**src/rtl/param_pipe_reg_pkg.sv**
```systemverilog
// rtl/param_pipe_reg_pkg.sv - shared types and helpers for the param_pipe_reg slice
//
// Package param_pipe_pkg:
//   count_width(depth) : occupancy counter width, $clog2(depth+2); also covers the
//                        extra skid entry when that option is built in
//   RST_BIT            : reset value of every data bit (data resets to all zeros)
//   pipe_stage_t       : valid+data view of one 8-bit stage for SV users
package param_pipe_pkg;

  localparam logic RST_BIT = 1'b0;

  typedef struct packed {
    logic       vld;
    logic [7:0] dat;
  } pipe_stage_t;

  function automatic int count_width(input int depth);
    return $clog2(depth + 2);
  endfunction

endpackage

```
**src/rtl/param_pipe_reg_if.sv**
```systemverilog
// rtl/param_pipe_reg_if.sv - valid/ready stream bundle for param_pipe_reg
//
// Parameter: W data width.
// Signals  : in_valid/in_ready/d_in (upstream side), out_valid/out_ready/d_out
//            (downstream side).
// Modports : master = environment driving the pipe, slave = the pipe itself.
interface param_pipe_reg_if #(
  parameter int W = 8
);
  logic         in_valid;
  logic         in_ready;
  logic [W-1:0] d_in;
  logic         out_valid;
  logic         out_ready;
  logic [W-1:0] d_out;

  modport master (
    output in_valid, d_in, out_ready,
    input  in_ready, out_valid, d_out
  );

  modport slave (
    input  in_valid, d_in, out_ready,
    output in_ready, out_valid, d_out
  );
endinterface

```
**src/rtl/param_pipe_reg_stage.sv**
```systemverilog
// rtl/param_pipe_reg_stage.sv - one valid/data register stage of the pipeline
//
// Module pipe_stage:
//   clk, resetn : clock, asynchronous active-low reset (vld and dat to zero)
//   i_clr       : synchronous flush of vld (data left as is)
//   i_load      : capture i_vld this cycle; dat only follows when i_vld is set
//   i_vld/i_dat : incoming valid/data
//   o_vld/o_dat : registered valid/data
module pipe_stage
  import param_pipe_pkg::*;
#(
  parameter int W = 8
) (
  input  logic         clk,
  input  logic         resetn,
  input  logic         i_clr,
  input  logic         i_load,
  input  logic         i_vld,
  input  logic [W-1:0] i_dat,
  output logic         o_vld,
  output logic [W-1:0] o_dat
);

  logic         r_vld;
  logic [W-1:0] r_dat;

  always_ff @(posedge clk or negedge resetn) begin
    if (!resetn) begin
      r_vld <= 1'b0;
      r_dat <= {W{RST_BIT}};
    end else if (i_clr) begin
      r_vld <= 1'b0;
    end else if (i_load) begin
      r_vld <= i_vld;
      // Empty stages keep stale data; only real words overwrite it.
      if (i_vld) r_dat <= i_dat;
    end
  end

  assign o_vld = r_vld;
  assign o_dat = r_dat;

endmodule

```
**src/rtl/param_pipe_reg.sv**
```systemverilog
// rtl/param_pipe_reg.sv - DEPTH-stage valid/ready register pipeline with flush and occupancy
//
// Parameters: W data width, DEPTH stage count, CW count width (derived).
// Ports:
//   clk, resetn : clock, asynchronous active-low reset
//   clr         : synchronous flush of all stages (and skid), drops any concurrent push/pop
//   bus         : param_pipe_reg_if slave (in_valid/in_ready/d_in, out_valid/out_ready/d_out)
//   count       : registered number of valid entries held
// Build option PARAM_PIPE_REG_SKID_EN: adds a skid register ahead of stage 0 so
// in_ready comes straight from a flop; capacity grows to DEPTH+1.
module param_pipe_reg
  import param_pipe_pkg::*;
#(
  parameter  int W     = 8,
  parameter  int DEPTH = 2,
  localparam int CW    = count_width(DEPTH)
) (
  input  logic            clk,
  input  logic            resetn,
  input  logic            clr,
  param_pipe_reg_if.slave bus,
  output logic [CW-1:0]   count
);

  logic [DEPTH-1:0] w_vld;
  logic [DEPTH-1:0] w_ld;
  logic [W-1:0]     w_dat [DEPTH];
  logic             w_s0_vld;
  logic [W-1:0]     w_s0_dat;
  logic             w_push;
  logic             w_pop;
  logic [CW-1:0]    r_count;

  // Stage i may load when it is empty or when every stage from i to the output
  // is full and the output is popping; i.e. anything empty at or after i lets
  // the words behind it compact forward.
  always_comb begin : p_load
    logic w_tail_full;
    w_tail_full = 1'b1;
    w_ld        = '0;
    for (int i = DEPTH - 1; i >= 0; i--) begin
      w_tail_full = w_tail_full & w_vld[i];
      w_ld[i]     = bus.out_ready | !w_tail_full;
    end
  end

`ifdef PARAM_PIPE_REG_SKID_EN
  logic         w_skid_vld;
  logic [W-1:0] w_skid_dat;
  logic         w_skid_load;
  logic         w_skid_nvld;

  assign bus.in_ready = !w_skid_vld;
  assign w_push       = bus.in_valid & bus.in_ready;
  // A full skid only ever drains (no push can land while it is full); an empty
  // skid captures a pushed word that stage 0 cannot take this cycle.
  assign w_skid_load  = w_skid_vld ? w_ld[0] : (w_push & !w_ld[0]);
  assign w_skid_nvld  = !w_skid_vld;
  assign w_s0_vld     = w_skid_vld | w_push;
  assign w_s0_dat     = w_skid_vld ? w_skid_dat : bus.d_in;

  pipe_stage #(.W(W)) u_skid (
    .clk    (clk),
    .resetn (resetn),
    .i_clr  (clr),
    .i_load (w_skid_load),
    .i_vld  (w_skid_nvld),
    .i_dat  (bus.d_in),
    .o_vld  (w_skid_vld),
    .o_dat  (w_skid_dat)
  );
`else
  assign bus.in_ready = w_ld[0];
  assign w_push       = bus.in_valid & bus.in_ready;
  assign w_s0_vld     = w_push;
  assign w_s0_dat     = bus.d_in;
`endif

  for (genvar g = 0; g < DEPTH; g++) begin : g_stage
    logic         w_src_vld;
    logic [W-1:0] w_src_dat;

    if (g == 0) begin : g_first
      assign w_src_vld = w_s0_vld;
      assign w_src_dat = w_s0_dat;
    end else begin : g_next
      assign w_src_vld = w_vld[g-1];
      assign w_src_dat = w_dat[g-1];
    end

    pipe_stage #(.W(W)) u_stage (
      .clk    (clk),
      .resetn (resetn),
      .i_clr  (clr),
      .i_load (w_ld[g]),
      .i_vld  (w_src_vld),
      .i_dat  (w_src_dat),
      .o_vld  (w_vld[g]),
      .o_dat  (w_dat[g])
    );
  end

  assign w_pop         = w_vld[DEPTH-1] & bus.out_ready;
  assign bus.out_valid = w_vld[DEPTH-1];
  assign bus.d_out     = w_dat[DEPTH-1];

  always_ff @(posedge clk or negedge resetn) begin
    if (!resetn) begin
      r_count <= '0;
    end else if (clr) begin
      r_count <= '0;
    end else if (w_push && !w_pop) begin
      r_count <= r_count + CW'(1);
    end else if (!w_push && w_pop) begin
      r_count <= r_count - CW'(1);
    end
  end

  assign count = r_count;

endmodule

```
**src/flat_wrapper.sv**
```systemverilog
// flat-port wrapper written by rule: the top's interface ports become plain ports
module param_pipe_reg_flat import param_pipe_pkg::*;
#(
  parameter  int W     = 8,
  parameter  int DEPTH = 2,
  localparam int CW    = count_width(DEPTH)
)
  (clk, resetn, clr, count, bus_in_valid, bus_d_in, bus_out_ready, bus_in_ready, bus_out_valid, bus_d_out);
  param_pipe_reg_if #(.W(W)) bus_i ();
  input  logic clk;
  input  logic resetn;
  input  logic clr;
  output logic [CW-1:0] count;
  input wire logic [$bits(bus_i.in_valid)-1:0] bus_in_valid;
  input wire logic [$bits(bus_i.d_in)-1:0] bus_d_in;
  input wire logic [$bits(bus_i.out_ready)-1:0] bus_out_ready;
  output wire logic [$bits(bus_i.in_ready)-1:0] bus_in_ready;
  output wire logic [$bits(bus_i.out_valid)-1:0] bus_out_valid;
  output wire logic [$bits(bus_i.d_out)-1:0] bus_d_out;
  assign bus_i.in_valid = bus_in_valid;
  assign bus_i.d_in = bus_d_in;
  assign bus_i.out_ready = bus_out_ready;
  assign bus_in_ready = bus_i.in_ready;
  assign bus_out_valid = bus_i.out_valid;
  assign bus_d_out = bus_i.d_out;
  param_pipe_reg #(.W(W), .DEPTH(DEPTH)) u_core (.clk(clk), .resetn(resetn), .clr(clr), .bus(bus_i), .count(count));
endmodule
```
**config.mk**
```make
export PLATFORM = asap7
export DESIGN_NAME = param_pipe_reg_flat
export DESIGN_NICKNAME = d
export VERILOG_FILES = /design/src/rtl/param_pipe_reg_pkg.sv /design/src/rtl/param_pipe_reg_if.sv /design/src/rtl/param_pipe_reg_stage.sv /design/src/rtl/param_pipe_reg.sv /design/src/flat_wrapper.sv
export SDC_FILE = /design/constraint.sdc
export NUM_CORES = 1
export LEC_CHECK = 0
export ABC_AREA = 1
export ABC_CLOCK_PERIOD_IN_PS = 303
export CAP_MARGIN = 20
export CORE_MARGIN = 1.5
export CORE_UTILIZATION = 60
export CORNER = BC
export CTS_CLUSTER_SIZE = 14
export DETAILED_ROUTE_END_ITERATION = 10
export DONT_BUFFER_PORTS = 1
export GPL_TIMING_DRIVEN = 0
export HOLD_SLACK_MARGIN = 6.0
export PLACE_DENSITY = 0.78
export RECOVER_POWER = 50
export SLEW_MARGIN = 20
export SYNTH_ARGS = -nofsm -noshare
export SYNTH_HDL_FRONTEND = slang
export SYNTH_SLANG_ARGS = --single-unit
```
**constraint.sdc**
```tcl
# times in ps, capacitances in fF
create_clock -name clk -period 303 [get_ports clk]
set_input_delay 15.15 -clock clk [delete_from_list [all_inputs] [get_ports clk]]
set_output_delay 15.15 -clock clk [all_outputs]
set_load 1 [all_outputs]
```
==> flow_summary.toml, run 1 <==
[hold_path]
hold_class = "in2async"

[timing]
period_share = 0.604
finalCriticalPeriod_ps = 183
rsz0062_at_grt = "false"
hold_slack_ps = 8.49
fin_tns_setup_ps = 0
maxSlewHeadroom = 0.802
timing.fmax_ghz = 5.46
fin_skew_ps = 2.62
tightest_slew_ps = 63.4
finalMaxSlewViolations = 0
setup_viol = 0
hold_viol_final = 0

[worst_setup_path]
rrSetupSlack_ps = 120
worst_ep_required_time_ps = 335
cp-end-kind = "flip-flop"
max_stage_delay_ps = 57
r2r-start = "u_core.g_stage[1].u_stage.o_vld"
timing.rr.end = "u_core.g_stage[0].u_stage.o_dat[7]"
crit_chain = "NOR2x2, AOI21x1, NAND2x2, INVx4, NOR2x1, AO21x2, BUFx2"
crit_arrival_ps = 215
r2r_cells = 7
cp_max_fo = 8
crit_family = "flip-flops"
critPathLaunchType = "flip-flop"
critical_path_class = "reg2reg"
critPathSlowestCell = "DFFASRHQNx1"
crit_buf_inv = 2

[route]
vias_per_cell = 5.28
drtPass1Iterations = 2
wl_m3_um = 111
wl_m2_um = 87
drt-wirelength-per-cell_um = 1.33
drt-total-wl_um = 244
num_vias = 967
ant_nets = 0
wl_m4_um = 27
drcViolationCount = 0
drt_iter0_drc = 27

[logic_synthesis]
syn-instance-count = 95
yosysTopAreaCellShare = 0.541
synth.area.top_cells = "DFFASRHQNx1 54%, NOR2x1 9.4%, AO21x1 8.1%, INVx1 5.6%, AOI21x1 3.3%"
synth_seq_area_share = 0.541
synth.largest_area_cell = "DFFASRHQNx1"
ys_warn_count = 1
synth_cell_type_count = 18
synthesis.area_um2 = 14.0
avgSynthCellArea_um2 = 0.147
synth-seq-cells = 20

[pwr]
ir_drop_mv = 5.12
p_clk_frac = 0.231
internal-power_mw = 0.172
pwr-share-seq = 0.465
p_sw_frac = 0.329
cellLeakagePower_nw = 7.68
netSwitchingPower_mw = 0.0840
comb_power_share = 0.304
power_density_nw_per_um2 = 13800

[placed_design]
dp_cells = 148
dp_hpwl_um = 167
portBuffers = 0
gp_congestion = 0.516

[global_routing]
grt-ovfl-total = 0
grt_pass1_vias = 947
grt_pass1_wl_um = 405
grtUsageTotal = 0.0519
grt_max_degree = 21

[finish]
nFillCells = 97
layout_common_cells = "34 x BUFx2, 20 x DFFASRHQNx1, 20 x TIEHIx1"
layout_commonest_cell = "BUFx2"
layout-drive-gt1-share = 0.309
finalNonFillerCells = 183
antenna_cells = 0
seq_area_um2 = 7.58
finalNetCount = 163
syn2layout_area_growth_pct = 31.9
multi_input_area_um2 = 5.37

[floorplan]
num_io_pins = 25
coreArea_um2 = 22.1
fp-row-count = 17
start_util = 0.635
die_x_um = 7.83
fp.dieH_um = 7.83
die_area_um2 = 61.3

[run_status]
status = "completed"

[clock_network]
clockBufferDepth = 2
cts_resized = 0
postCtsSetupBuffers = 0
clkSinkCount = 20
numCtsBuffers = 3
clk_latency_ps = 34
cts_max_level = 1
clk_pin_slew_ps = 25
root_buffer = "BUFx2"
cts_tree = "done"

[flow_run]
drv_cap = 0
[state kept, by name, summed over array words and instances (netlist names)]
register,flops
u_core.g_stage.u_stage.o_dat,16
u_core.count,2
u_core.g_stage.u_stage.o_vld,2
[timing repair]
| action | CTS | global route |
|---|---|---|
| hold buffers | 30 | 1 |
| endpoints found under the hold margin | 32 | 1 |
| setup endpoints to repair | 0 | 0 |
[metrics by stage]
step | power (mW) | cell area (um^2) | utilization | setup slack, ps
3_5_place_dp | 0.186 | 15.8 | 0.718 | 134
2_1_floorplan | 0.180 | 14.8 | - | 143
3_3_place_gp | 0.185 | 15.8 | 0.718 | 136
5_1_grt | 0.263 | 18.5 | 0.838 | 115
6_report | 0.256 | 18.5 | 0.838 | 120
4_1_cts | 0.255 | 18.4 | 0.835 | 122
[how the worst max path moves through the flow]
stage,from,to,slack [ps],depth (start not counted)
finish,u_core.g_stage[1].u_stage.o_vld,u_core.g_stage[0].u_stage.o_dat[7],120,7
global route,u_core.g_stage[1].u_stage.o_vld,u_core.g_stage[0].u_stage.o_dat[7],115,7
CTS,u_core.g_stage[1].u_stage.o_vld,u_core.g_stage[0].u_stage.o_dat[7],122,7
detailed placement,u_core.g_stage[1].u_stage.o_vld,u_core.count[1],134,5
global placement,u_core.g_stage[1].u_stage.o_vld,u_core.count[1],136,5
floorplan,u_core.g_stage[1].u_stage.o_vld,u_core.count[1],143,5
[Yosys cell counts, drive strengths merged]
library cell  instances
XOR2                  1
NOR2                 17
OAI21                 2
XNOR2                 1
AO21                 17
NAND2                 5
AND3                  4
AOI211                1
TIEHI                 1
AOI21                 4
INV                  21
NAND3                 1
DFFASRHQN            20
[worst register-to-register path, stage delays in order (launching register included)]
cell,delay [ps]
DFFASRHQNx1,57
NOR2x2,23
AOI21x1,27
NAND2x2,18
INVx4,14
NOR2x1,10
AO21x2,19
BUFx2,13
[kinds of logic after synthesis]
| group | after synthesis | share of synthesized area |
|---|---|---|
| buffers and inverters | 21 | 0.0728 |
| AND/OR/NAND/NOR | 27 | 0.186 |
| other | 1 | 0.00312 |
| XOR/XNOR | 2 | 0.0239 |
| AO/OA/AOI/OAI | 24 | 0.173 |
| flip-flops | 20 | 0.541 |
[power by group through the flow]
stage                     Sequential [mW]  Combinational, mW  Clock, mW
after floorplan                     0.120             0.0604          0
after global placement              0.121             0.0641          0
after detailed placement            0.121             0.0650          0
after CTS                           0.119             0.0778     0.0585
after global routing                0.120             0.0822     0.0615
final                               0.119             0.0777     0.0591
[cell type report]
type | count | share of cell area
Clock buffer | 4 | 0.0213
Inverter | 21 | 0.0552
Multi-Input combinational cell | 53 | 0.290
Sequential cell | 20 | 0.410
Tap cell | 34 | 0.0536
Tie cell | 20 | 0.0473
Timing Repair Buffer | 31 | 0.122
[metal layers]
metal  track usage  part of all wire  vias up
M1               -                 -      379
M6               0                 0        0
M2           0.109              0.36      518
M7               0                 0        -
M5          0.0252             0.070        0
M4          0.0255              0.11       17
M3          0.0968              0.45       53
(Power assumes the default switching activity.)
==> run 2: changes to the inputs <==
- ABC_CLOCK_PERIOD_IN_PS: 303 -> 175
- clock period: 303 -> 175 ps (I/O delays scaled with it)
==> run 2 against run 1 <==
  * Sequential cell count unchanged
  * Total power up 75%
  * Clock skew down 0.12 ps
  * Core utilization up 4.0 points
==> flow_summary.toml, run 2 (same netlist as run 1, synthesis figures left out) <==
[run_status]
status = "completed"

[route]
num_vias = 1015
vias_per_cell = 5.23
drcViolationCount = 0
drt_iter0_drc = 32
wl_m3_um = 125
drtPass1Iterations = 3
drt-total-wl_um = 270
wl_m4_um = 37
drt-wirelength-per-cell_um = 1.39
ant_nets = 0
wl_m2_um = 91

[clock_network]
cts_max_level = 1
clk_latency_ps = 34
clockBufferDepth = 2
clk_pin_slew_ps = 25
root_buffer = "BUFx2"
clkSinkCount = 20
numCtsBuffers = 3
cts_tree = "done"

[finish]
largest_reg_flops = 16
antenna_cells = 0
finalNetCount = 174
layout_commonest_cell = "BUFx2"
syn2layout_area_growth_pct = 38.2
layout_common_cells = "40 x BUFx2, 20 x DFFASRHQNx1, 20 x TIEHIx1"
finalNonFillerCells = 194
layout-drive-gt1-share = 0.356
nFillCells = 84
stdcell_area_um2 = 19.4
final_util = 0.878

[timing]
maxSlewHeadroom = 0.807
fin_tns_setup_ps = 0
rsz0062_at_grt = "false"
hold_slack_ps = 6.02
finalCriticalPeriod_ps = 169
fin_skew_ps = 2.50
tightest_slew_ps = 61.9
hold_viol_final = 0
timing.fmax_ghz = 5.93
period_share = 0.964
finalMaxSlewViolations = 0
worst_slack_ps = 6.32
setup_viol = 0

[hold_path]
worstHoldStart = "bus_d_in[1]"
hold_class = "in2reg"
hold_end = "u_core.g_stage[0].u_stage.o_dat[1]"
hold_depth = 4

[floorplan]
fp.dieH_um = 7.83
die_x_um = 7.83
start_util = 0.635
fp-row-count = 17
coreArea_um2 = 22.1
die_area_um2 = 61.3
num_io_pins = 25

[worst_setup_path]
critPathLaunchType = "flip-flop"
rrSetupSlack_ps = 6
timing.rr.end = "u_core.g_stage[0].u_stage.o_dat[4]"
cp-end-kind = "flip-flop"
r2r-start = "u_core.g_stage[1].u_stage.o_vld"
cp_max_fo = 8
crit_arrival_ps = 191
worst_ep_required_time_ps = 197
r2r_cells = 6
critical_path_class = "reg2reg"

[global_routing]
grt_pass1_wl_um = 418
grt_pass1_vias = 981
grt-ovfl-total = 0
grtUsageTotal = 0.0538
grt_max_degree = 21

[placed_design]
placed_cell_area_um2 = 15.8
gp_congestion = 0.516
pre_cts_slack_ps = 6.39
dp_cells = 148
dp_hpwl_um = 167
portBuffers = 0

[pwr]
cellLeakagePower_nw = 8.51
ir_drop_mv = 9.41
power_density_nw_per_um2 = 23100
p_total_mw = 0.446

[flow_run]
drv_cap = 0
run 2: area by class of cell:
cell class	count	area, um^2	area share
clock buffers	4	0.394	0.0203
flip-flops and latches	20	7.58	0.392
multi-input cells	53	5.37	0.277
well taps	34	0.991	0.0512
repair buffers	42	3.13	0.162
inverters	21	1.02	0.0527
tie cells	20	0.875	0.0452
run 2: layer usage:
metal | up-vias | part of all wire | GRT usage
M6 | 0 | 0 | 0
M2 | 524 | 0.34 | 0.113
M7 | - | 0 | 0
M5 | 0 | 0.056 | 0.0196
M4 | 17 | 0.14 | 0.0241
M1 | 401 | - | -
M3 | 73 | 0.46 | 0.107
run 2: what timing repair did:
item / 4_1_cts / 5_1_grt
setup buffers: 0 / 5
hold buffers: 36 / 1
endpoints found under the setup margin: 0 / 5
hold endpoints to repair: 32 / 1
gates resized for setup: 0 / 0
run 2: how the worst max path moves through the flow:
stage	from	to	slack [ps]	depth (start not counted)
after floorplan	u_core.g_stage[1].u_stage.o_vld	u_core.count[1]	15	5
after global placement	u_core.g_stage[1].u_stage.o_vld	u_core.count[1]	8	5
after detailed placement	u_core.g_stage[1].u_stage.o_vld	u_core.count[1]	6	5
after CTS	u_core.g_stage[1].u_stage.o_vld	u_core.count[1]	3	5
after global routing	u_core.g_stage[1].u_stage.o_vld	u_core.g_stage[0].u_stage.o_dat[4]	0.1	6
final	u_core.g_stage[1].u_stage.o_vld	u_core.g_stage[0].u_stage.o_dat[4]	6	6
run 2: where the power goes:
group / internal (mW) / switching (mW)
sequential: 0.181 / 0.0248
combinational: 0.0696 / 0.0689
clock: 0.0490 / 0.0532
total: 0.299 / 0.147
run 2: critical path, cell delays in order, from the launching register on:
cell and delay, ps:
DFFASRHQNx1 57, NOR2x2 16, AOI21x1 23, NAND2x2 22, INVx4 12, NOR2x1 10
AO21x2 13
